### config.mk
export PLATFORM = ihp-sg13g2
export DESIGN_NAME = multi_cycle_ctrl
export DESIGN_NICKNAME = d
export VERILOG_FILES = /design/src/rtl/multi_cycle_ctrl.sv
export SDC_FILE = /design/constraint.sdc
export NUM_CORES = 1
export LEC_CHECK = 0
export BUFFER_PORTS_ARGS = -buffer_cell sg13g2_buf_2
export CORE_AREA = 24 24 87 90
export DETAILED_ROUTE_END_ITERATION = 10
export DIE_AREA = 0 0 111 114
export GPL_TIMING_DRIVEN = 0
export PLACE_DENSITY = 0.49
export RECOVER_POWER = 100
export SYNTH_ARGS = -nofsm -noshare
export SYNTH_HDL_FRONTEND = slang
export SYNTH_SLANG_ARGS = --single-unit
### constraint.sdc
create_clock -name clk -period 1.5 [get_ports clk]
set_clock_uncertainty 0.2 [all_clocks]
set_input_delay 0.15 -clock clk [delete_from_list [all_inputs] [get_ports clk]]
set_output_delay 0.15 -clock clk [all_outputs]
set_load 0.01 [all_outputs]
### src/rtl/multi_cycle_ctrl.sv
// multi_cycle_ctrl
// Moore sequencing controller for the multi-cycle MIPS datapath. One state
// per datapath step; R-type, lw, sw, beq and j are supported. The IF and
// memory states hold on a mem_ready handshake. While rst_n is low, every
// write/strobe output is forced low combinationally so nothing architectural
// can change during reset.

module multi_cycle_ctrl #(
  parameter logic [5:0] OP_R   = 6'h00,
  parameter logic [5:0] OP_LW  = 6'h23,
  parameter logic [5:0] OP_SW  = 6'h2B,
  parameter logic [5:0] OP_BEQ = 6'h04,
  parameter logic [5:0] OP_J   = 6'h02
) (
  input  logic       clk,
  input  logic       rst_n,
  input  logic [5:0] op,
  input  logic       mem_ready,
  output logic       PCWrite,
  output logic       PCWriteCond,
  output logic [1:0] PCSource,
  output logic       IorD,
  output logic       MemRead,
  output logic       MemWrite,
  output logic       IRWrite,
  output logic       MemToReg,
  output logic       RegDst,
  output logic       RegWrite,
  output logic       ALUSrcA,
  output logic [1:0] ALUSrcB,
  output logic [1:0] ALUop,
  output logic       instr_done,
  output logic       illegal_op,
  output logic [3:0] state
);

  // State codes are visible on the debug port, so they are fixed explicitly.
  typedef enum logic [3:0] {
    S_IF      = 4'd0,
    S_ID      = 4'd1,
    S_MEM_ADR = 4'd2,
    S_MEM_RD  = 4'd3,
    S_LW_WB   = 4'd4,
    S_MEM_WR  = 4'd5,
    S_R_EX    = 4'd6,
    S_R_WB    = 4'd7,
    S_BEQ     = 4'd8,
    S_JMP     = 4'd9
  } state_t;

  state_t r_state;
  state_t w_next_state;

  // Decoded (pre-gating) control values.
  logic       w_pc_write;
  logic       w_pc_write_cond;
  logic [1:0] w_pc_source;
  logic       w_iord;
  logic       w_mem_read;
  logic       w_mem_write;
  logic       w_ir_write;
  logic       w_mem_to_reg;
  logic       w_reg_dst;
  logic       w_reg_write;
  logic       w_alu_src_a;
  logic [1:0] w_alu_src_b;
  logic [1:0] w_alu_op;
  logic       w_instr_done;
  logic       w_illegal_op;

  // True when the opcode is one this controller knows how to sequence.
  function automatic logic f_is_legal_op(input logic [5:0] opc);
    return (opc == OP_R)  || (opc == OP_LW) || (opc == OP_SW) ||
           (opc == OP_BEQ) || (opc == OP_J);
  endfunction

  // State register; asynchronous reset returns the controller to fetch.
  always_ff @(posedge clk or negedge rst_n) begin
    if (!rst_n) begin
      r_state <= S_IF;
    end else begin
      r_state <= w_next_state;
    end
  end

  // Next-state selection; op is only looked at in ID and MEM_ADR.
  always_comb begin
    w_next_state = S_IF;
    case (r_state)
      S_IF: begin
        if (mem_ready) w_next_state = S_ID;
        else           w_next_state = S_IF;
      end
      S_ID: begin
        if ((op == OP_LW) || (op == OP_SW)) w_next_state = S_MEM_ADR;
        else if (op == OP_R)                w_next_state = S_R_EX;
        else if (op == OP_BEQ)              w_next_state = S_BEQ;
        else if (op == OP_J)                w_next_state = S_JMP;
        else                                w_next_state = S_IF;
      end
      S_MEM_ADR: begin
        // op cannot change after fetch, so only lw/sw reach here; anything
        // else is treated as a dead end and refetches.
        if (op == OP_LW)      w_next_state = S_MEM_RD;
        else if (op == OP_SW) w_next_state = S_MEM_WR;
        else                  w_next_state = S_IF;
      end
      S_MEM_RD: begin
        if (mem_ready) w_next_state = S_LW_WB;
        else           w_next_state = S_MEM_RD;
      end
      S_LW_WB:  w_next_state = S_IF;
      S_MEM_WR: begin
        if (mem_ready) w_next_state = S_IF;
        else           w_next_state = S_MEM_WR;
      end
      S_R_EX:   w_next_state = S_R_WB;
      S_R_WB:   w_next_state = S_IF;
      S_BEQ:    w_next_state = S_IF;
      S_JMP:    w_next_state = S_IF;
      default:  w_next_state = S_IF;
    endcase
  end

  // Moore output decode; mem_ready and op only qualify handshake/flag bits.
  always_comb begin
    w_pc_write      = 1'b0;
    w_pc_write_cond = 1'b0;
    w_pc_source     = 2'b00;
    w_iord          = 1'b0;
    w_mem_read      = 1'b0;
    w_mem_write     = 1'b0;
    w_ir_write      = 1'b0;
    w_mem_to_reg    = 1'b0;
    w_reg_dst       = 1'b0;
    w_reg_write     = 1'b0;
    w_alu_src_a     = 1'b0;
    w_alu_src_b     = 2'b00;
    w_alu_op        = 2'b00;
    w_instr_done    = 1'b0;
    w_illegal_op    = 1'b0;
    case (r_state)
      S_IF: begin
        // PC+4 is computed every fetch cycle but only committed with the IR.
        w_mem_read  = 1'b1;
        w_alu_src_b = 2'b01;
        w_ir_write  = mem_ready;
        w_pc_write  = mem_ready;
      end
      S_ID: begin
        // Branch target precomputed into ALUOut while decoding.
        w_alu_src_b  = 2'b11;
        w_illegal_op = ~f_is_legal_op(op);
      end
      S_MEM_ADR: begin
        w_alu_src_a = 1'b1;
        w_alu_src_b = 2'b10;
      end
      S_MEM_RD: begin
        w_mem_read = 1'b1;
        w_iord     = 1'b1;
      end
      S_LW_WB: begin
        w_reg_write  = 1'b1;
        w_mem_to_reg = 1'b1;
        w_instr_done = 1'b1;
      end
      S_MEM_WR: begin
        // Write strobe held through stalls; the instruction ends on accept.
        w_mem_write  = 1'b1;
        w_iord       = 1'b1;
        w_instr_done = mem_ready;
      end
      S_R_EX: begin
        w_alu_src_a = 1'b1;
        w_alu_op    = 2'b10;
      end
      S_R_WB: begin
        w_reg_write  = 1'b1;
        w_reg_dst    = 1'b1;
        w_instr_done = 1'b1;
      end
      S_BEQ: begin
        w_alu_src_a     = 1'b1;
        w_alu_op        = 2'b01;
        w_pc_write_cond = 1'b1;
        w_pc_source     = 2'b01;
        w_instr_done    = 1'b1;
      end
      S_JMP: begin
        w_pc_write   = 1'b1;
        w_pc_source  = 2'b10;
        w_instr_done = 1'b1;
      end
      default: begin
        w_pc_write = 1'b0;
      end
    endcase
  end

  // Strobes are masked by rst_n so a reset asserted between edges kills any
  // in-flight write immediately rather than at the next clock.
  assign PCWrite     = w_pc_write      & rst_n;
  assign PCWriteCond = w_pc_write_cond & rst_n;
  assign IRWrite     = w_ir_write      & rst_n;
  assign RegWrite    = w_reg_write     & rst_n;
  assign MemWrite    = w_mem_write     & rst_n;
  assign MemRead     = w_mem_read      & rst_n;
  assign instr_done  = w_instr_done    & rst_n;
  assign illegal_op  = w_illegal_op    & rst_n;

  // Mux selects are harmless during reset and show their IF values.
  assign PCSource = w_pc_source;
  assign IorD     = w_iord;
  assign MemToReg = w_mem_to_reg;
  assign RegDst   = w_reg_dst;
  assign ALUSrcA  = w_alu_src_a;
  assign ALUSrcB  = w_alu_src_b;
  assign ALUop    = w_alu_op;
  assign state    = r_state;

endmodule
==> results of run 1 <==
[cell usage after synthesis (all sizes together)]
| cell type | count | area share [%] |
|---|---|---|
| mux2 | 1 | 2.1 |
| and3 | 1 | 1.4 |
| dfrbpq | 4 | 22 |
| nor4 | 4 | 6.2 |
| nand2b | 5 | 5.8 |
| a21o | 1 | 1.4 |
| xnor2 | 2 | 3.3 |
| a22oi | 1 | 1.2 |
| nor2 | 4 | 3.3 |
| inv | 6 | 3.7 |
| or2 | 1 | 1.0 |
| nor3 | 11 | 11 |
| nand2 | 3 | 2.5 |
| and2 | 2 | 2.1 |
| o21ai | 5 | 5.2 |
| nand3b | 1 | 1.4 |
| nor2b | 4 | 4.1 |
| or4 | 1 | 1.9 |
| buf | 4 | 8.9 |
| a21oi | 5 | 5.2 |
| and4 | 2 | 3.3 |
| nand3 | 2 | 2.1 |
[path summary, 6_finish.rpt]
| path | startpoint | endpoint | slack (ns) | depth (start not counted) |
|---|---|---|---|---|
| setup / recovery | state[0] | illegal_op | 0.02 | 7 |
| hold / removal | op[2] | state[3] | 0.04 | 3 |
| setup reg to reg | state[0] | state[2] | 0.18 | 7 |
| hold reg to reg | state[1] | state[0] | 0.30 | 3 |
| max in group asynchronous | rst_n | state[1] | 0.86 | 2 |
| min in group asynchronous | rst_n | state[2] | 0.22 | 2 |
[layout make-up]
cell class	instances	area [sq um]	area share, %
Sequential cell	4	196	16.6
Buffer	4	61.7	5.21
Timing Repair Buffer	35	292	24.7
Multi-Input combinational cell	56	573	48.5
Inverter	6	32.7	2.76
Clock buffer	3	27.2	2.30
[stage by stage]
| stage | worst slack [ns] | hold WS (ns) | util, % | total power [uW] | cell area [sq um] |
|---|---|---|---|---|---|
| after floorplan | 0.389 | 0.0470 | - | 194 | 876 |
| after global placement | 0.255 | 0.182 | 30.2 | 228 | 1150 |
| after detailed placement | 0.0358 | 0.183 | 31.0 | 230 | 1180 |
| after CTS | 0.0251 | 0.0455 | 31.9 | 297 | 1210 |
| after global routing | -0.0705 | 0.0528 | 31.1 | 302 | 1180 |
| final | 0.0196 | 0.0433 | 31.1 | 290 | 1180 |
[power breakdown]
group | internal [uW] | switching [uW]
Clock | 39.0 | 26.2
Combinational | 32.3 | 41.3
Sequential | 148 | 2.42
[critical path, stage by stage, from the launching register on]
cell and delay (ns):
dfrbpq_1 0.20, buf_1 0.12, buf_2 0.15, nand2b_2 0.08, nor3_1 0.13, nand2_1 0.08, nor3_1 0.11, buf_2 0.11
[cells by family (layout without fill, tap and decap cells)]
family / count (synthesis) / after routing / share of synthesized area, %
and+or+nand+nor: 41 / 41 / 46.6
AOI/OAI and AO/OA: 12 / 12 / 13.0
buffers and inverters: 10 / 48 / 12.6
DFF: 4 / 4 / 22.4
xor gates and xnor gates: 2 / 2 / 3.31
muxes: 1 / 1 / 2.07
[routing by layer]
metal,global-route usage [%],wire length (um)
Metal2,7.91,1490
Metal3,5.34,1340
Metal4,0,0
Metal5,0,0
[what timing repair did]
action                     CTS  global route
setup endpoints to repair    1             8
gates resized for setup      1             1
pin swaps                    0             0
setup buffers                1             0
==> summary.md, run 1 <==
| Metric | Value |
|---|---|
| Yosys cell types | `25` |
| Area growth from synthesis to layout | `35.0%` |
| Max reg flops | `4` |
| Critical path endpoint category | `output pin` |
| Ys Warns | `1` |
| Post-route insts no fill | `roughly 110` |
| Clock Latency Late Sink | `0.13 ns` |
| Worst-Margin Slew | `between 0.2 and 0.25 ns` |
| Peak VDD IR | `0.335 mV` |
| Via-to-Cell Ratio | `5.54` |
| Detailed-route wire length | `roughly 2.8 mm` |
| Crit path required time | `1.15 ns` |
| Clock slew at reported path FFs | `0.03 ns` |
| Fmax | `675 MHz` |
| Syn Nets | `79` |
| Clock tree root driver cell | `buf_2` |
| Die Height | `roughly 110 um` |
| Iter 0 DRT Violations | `19` |
| Power per cell area | `~240 nW/um^2` |
| Vias in the first global route | `670` |
| Outcome | `complete, no violations` |
| Initial Utilization | `23.0%` |
| Crit-path max FO | `8` |
| Share of layout cells above drive strength 1 | `27.8%` |
| Commonest cells after routing, fill and taps aside | `buf_2, buf_1, nor3_1` |
| Drt pass-1 iters | `3` |
| Tapcell Cnt | `0` |
| Core area | `3800 sq um` |
| Routed WL per cell | `26.2 um` |
| Final min period | `1.48 ns` |
| Fillcell total | `279` |
| RSZ-0062 raised after global routing | `yes` |
| Num CTS Buffers | `3` |
| Residual DRC count | `0` |
| Max-fanout violation count | `0` |
| Initial antenna violation count | `0` |
| Remaining antenna violation count after routing | `0` |
| Final-report setup violation count | `0` |
| TritonCTS Sinks | `4` |
| Num rows | `16` |
| Dpl cells | `104` |
| Total GRT Usage | `under 10%` |
| Nets@finish | `119` |
| Final Max Tran Viols | `0` |
| Crit path launch type | `flip-flop` |
| Arrival @ worst endpoint | `~1.1 ns` |
| Placer Congestion | `about 0.5` |
| Syn_area_per_cell | `about 13 sq um` |
| WS Path Type | `flip-flop to output pin` |
| Final-report hold violation count | `0` |
| Overflow after GRT | `0` |
| PortBufs | `30` |
| CTS tree | `built` |
| Routed vias | `598` |
| Largest net degree at the start of global routing | `9` |
| Setup TNS | `0 ns` |
| DIE AREA | `~13000 sq um` |
| Final cycle utilization of the critical path | `roughly 99%` |
| Most common cell after layout, fill and taps aside | `buf_2` |
| Worst min-delay path class | `primary input to flip-flop` |
| Max-slew headroom | `90.4%` |
| HPWL Detailed | `roughly 2.4 mm` |
| FF+latch count, synth | `4` |
| First-pass GRT wire length | `4.44 mm` |
| Hold buffers post-CTS | `0` |
| IO Pins | `31` |
| Mapped Area | `876 sq um` |
| Sequential area share after synthesis | `22.4%` |
| ANT cells | `0` |
| Pleak | `0.168 uW` |
| Chip Width | `111 um` |
| Post-synthesis instance total | `70` |
| Max clock buf depth | `2` |
| CTS HTree Levels | `1` |
| Max_cap viols | `0` |
Note: power is estimated with default switching activity, not from simulation.
==> inputs of run 2 (changes only) <==
--- a/config.mk
+++ b/config.mk
@@ -9,8 +9,8 @@
 export CORE_AREA = 24 24 87 90
 export DETAILED_ROUTE_END_ITERATION = 10
 export DIE_AREA = 0 0 111 114
-export GPL_TIMING_DRIVEN = 0
-export PLACE_DENSITY = 0.49
+export GPL_TIMING_DRIVEN = 1
+export PLACE_DENSITY = 0.51
 export RECOVER_POWER = 100
 export SYNTH_ARGS = -nofsm -noshare
 export SYNTH_HDL_FRONTEND = slang
==> constraint.sdc (replaced) <==
create_clock -name clk -period 1.3 [get_ports clk]
set_clock_uncertainty 0.2 [all_clocks]
set_input_delay 0.13 -clock clk [delete_from_list [all_inputs] [get_ports clk]]
set_output_delay 0.13 -clock clk [all_outputs]
set_load 0.01 [all_outputs]
==> run 2 against run 1 <==
Effect of this change: sequential share of layout area is 0.31 points higher; worst hold slack worse by 0.020 ns; register-to-register slack about the same; final cell count up 1.9%; die area stayed put; combinational power grew 14%; via count increased by 4.8%.
==> summary.md, run 2 (same netlist as run 1, synthesis figures left out) <==
| Metric | Value |
|---|---|
| Peak VDD IR | `0.949 mV` |
| PortBufs | `30` |
| Final-report setup violation count | `0` |
| Final min period | `1.22 ns` |
| Max-slew headroom | `90.8%` |
| Total GRT Usage | `3.15%` |
| CP dominant cell by count | `buf_1` |
| Clock slew at reported path FFs | `around 0.03 ns` |
| Core area | `between 3000 and 4000 sq um` |
| Largest net degree at the start of global routing | `9` |
| Pleak | `between 0.15 and 0.2 uW` |
| Crit-path max FO | `7` |
| Pre-CTS WS | `0.158 ns` |
| GR Util Metal3 | `a little over 5%` |
| CP max stage delay | `0.20 ns` |
| Initial antenna violation count | `0` |
| Vias in the first global route | `654` |
| Switching pwr | `84.0 uW` |
| Num rows | `16` |
| GRT busiest layer | `Metal2` |
| DIE AREA | `12700 sq um` |
| Setup TNS | `0 ns` |
| Share of layout cells above drive strength 1 | `26.4%` |
| Power Total | `339 uW` |
| Clock Latency Late Sink | `approximately 0.14 ns` |
| Metal3 routed WL | `1.28 mm` |
| Clock power share | `between 20% and 30%` |
| Area growth from synthesis to layout | `35.0%` |
| Critical path buffer and inverter count | `2` |
| CTS HTree Levels | `1` |
| Clock tree root driver cell | `buf_2` |
| Grt Metal4 use | `0%` |
| Residual DRC count | `0` |
| ANT cells | `0` |
| Sequential share of power | `~52%` |
| RSZ-0062 raised after global routing | `no` |
| Metal4 Routed Length | `28 um` |
| Iter 0 DRT Violations | `23` |
| Layout Utilization | `31.1%` |
| Outcome | `complete, no violations` |
| Critical path endpoint category | `output pin` |
| Routed vias | `627` |
| Chip Width | `~110 um` |
| Fin worst setup slack | `0.0791 ns` |
| Cell Chain, Critical Path | `nand2b_2, buf_1, and4_1, buf_1` |
| Crit path required time | `0.97 ns` |
| Hold WS | `0.0231 ns` |
| Drt pass-1 iters | `4` |
| Num CTS Buffers | `3` |
| Detailed-route wire length | `2.85 mm` |
| Final Max Tran Viols | `0` |
| Remaining antenna violation count after routing | `0` |
| TritonCTS Sinks | `4` |
| Switching portion of total power | `24.8%` |
| Worst min-delay path class | `primary input to flip-flop` |
| Initial Utilization | `23.0%` |
| Grt Metal2 use | `a little under 8%` |
| Routed WL per cell | `25.9 um` |
| Final cycle utilization of the critical path | `93.9%` |
| Int Pwr | `255 uW` |
| Via-to-Cell Ratio | `5.70` |
| CP max-delay cell | `dfrbpq_1` |
| First-pass GRT wire length | `approximately 4.3 mm` |
| Metal2 wire length | `1.54 mm` |
| Max_cap viols | `0` |
| Most common cell after layout, fill and taps aside | `buf_1` |
| CTS tree | `built` |
| Commonest cells after routing, fill and taps aside | `buf_1, buf_2, nor3_1` |
| Overflow after GRT | `0` |
| HPWL Detailed | `2.40 mm` |
| Final-report hold violation count | `0` |
| WS Path Type | `flip-flop to output pin` |
| IO Pins | `31` |
| Crit path launch type | `flip-flop` |
| Fmax | `819 MHz` |
| Worst-Margin Slew | `0.230 ns` |
| Die Height | `between 100 and 150 um` |
| Arrival @ worst endpoint | `0.89 ns` |
| Placer Congestion | `0.519` |
| Max-fanout violation count | `0` |
| Max clock buf depth | `2` |
| Comb pwr share | `24.7%` |
| R2r setup slk | `between 0.15 and 0.2 ns` |
| Power per cell area | `286 nW/um^2` |
| Family with the most delay on the worst path | `simple AND/OR/NAND/NOR gates` |
| Nets@finish | `121` |
| Tapcell Cnt | `0` |
| Max reg flops | `4` |
[run 2: cell types whose count changed in the layout (fill, tap and decap cells not counted)]
cell,before,now
nor3_2,0,2
buf_2,24,19
buf_1,16,25
nand2b_2,1,2
buf_8,2,0
nor2b_1,3,2
dfrbpq_2,0,2
nor2b_2,1,2
dfrbpq_1,4,2
nand2b_1,4,3
nor3_1,11,9
[run 2: layout make-up]
class / instances / area (sq um)
Sequential cell: 4 / 200
Inverter: 6 / 32.7
Timing Repair Buffer: 41 / 327
Fill cell: 289 / 2620
Multi-Input combinational cell: 56 / 597
Clock buffer: 3 / 27.2
[run 2: worst paths after layout]
| kind | startpoint | to | cells after the start |
|---|---|---|---|
| min in group asynchronous | rst_n | state[1] | 1 |
| hold / removal | op[2] | state[3] | 3 |
| setup reg to reg | state[1] | state[0] | 5 |
| hold reg to reg | state[0] | state[2] | 3 |
| max in group asynchronous | rst_n | state[3] | 2 |
| setup / recovery | state[1] | MemRead | 4 |
[run 2: tightest hold or removal path, cell delays in order]
cell and delay [ns]:
buf_2 0.08, xnor2_1 0.08, nor4_1 0.04
[run 2: layer usage]
layer | share of wire [%] | up-vias
Metal3 | 45 | 4
Metal4 | 0.98 | 0
Metal5 | 0 | -
Metal1 | - | 331
Metal2 | 54 | 292
[run 2: stage by stage]
step | cell area (sq um) | std cells
final | 1180 | 110
after global routing | 1180 | 110
after CTS | 1180 | 110
after detailed placement | 1150 | 107
after global placement | 1150 | 107
after floorplan | 876 | 70
[run 2: what timing repair did]
item                                    in CTS  in global routing
setup buffers                                0                  0
gates resized for setup                      1                  8
endpoints found under the setup margin       1                  8
hold buffers                                 0                  0
[run 2: power groups by stage]
stage	registers, uW	logic [uW]	clock network [uW]
2_1_floorplan	177	47.4	0
6_report	177	83.7	77.8
5_1_grt	178	93.7	88.7
3_5_place_dp	177	85.6	0
4_1_cts	176	86.3	79.0
3_3_place_gp	177	85.7	0
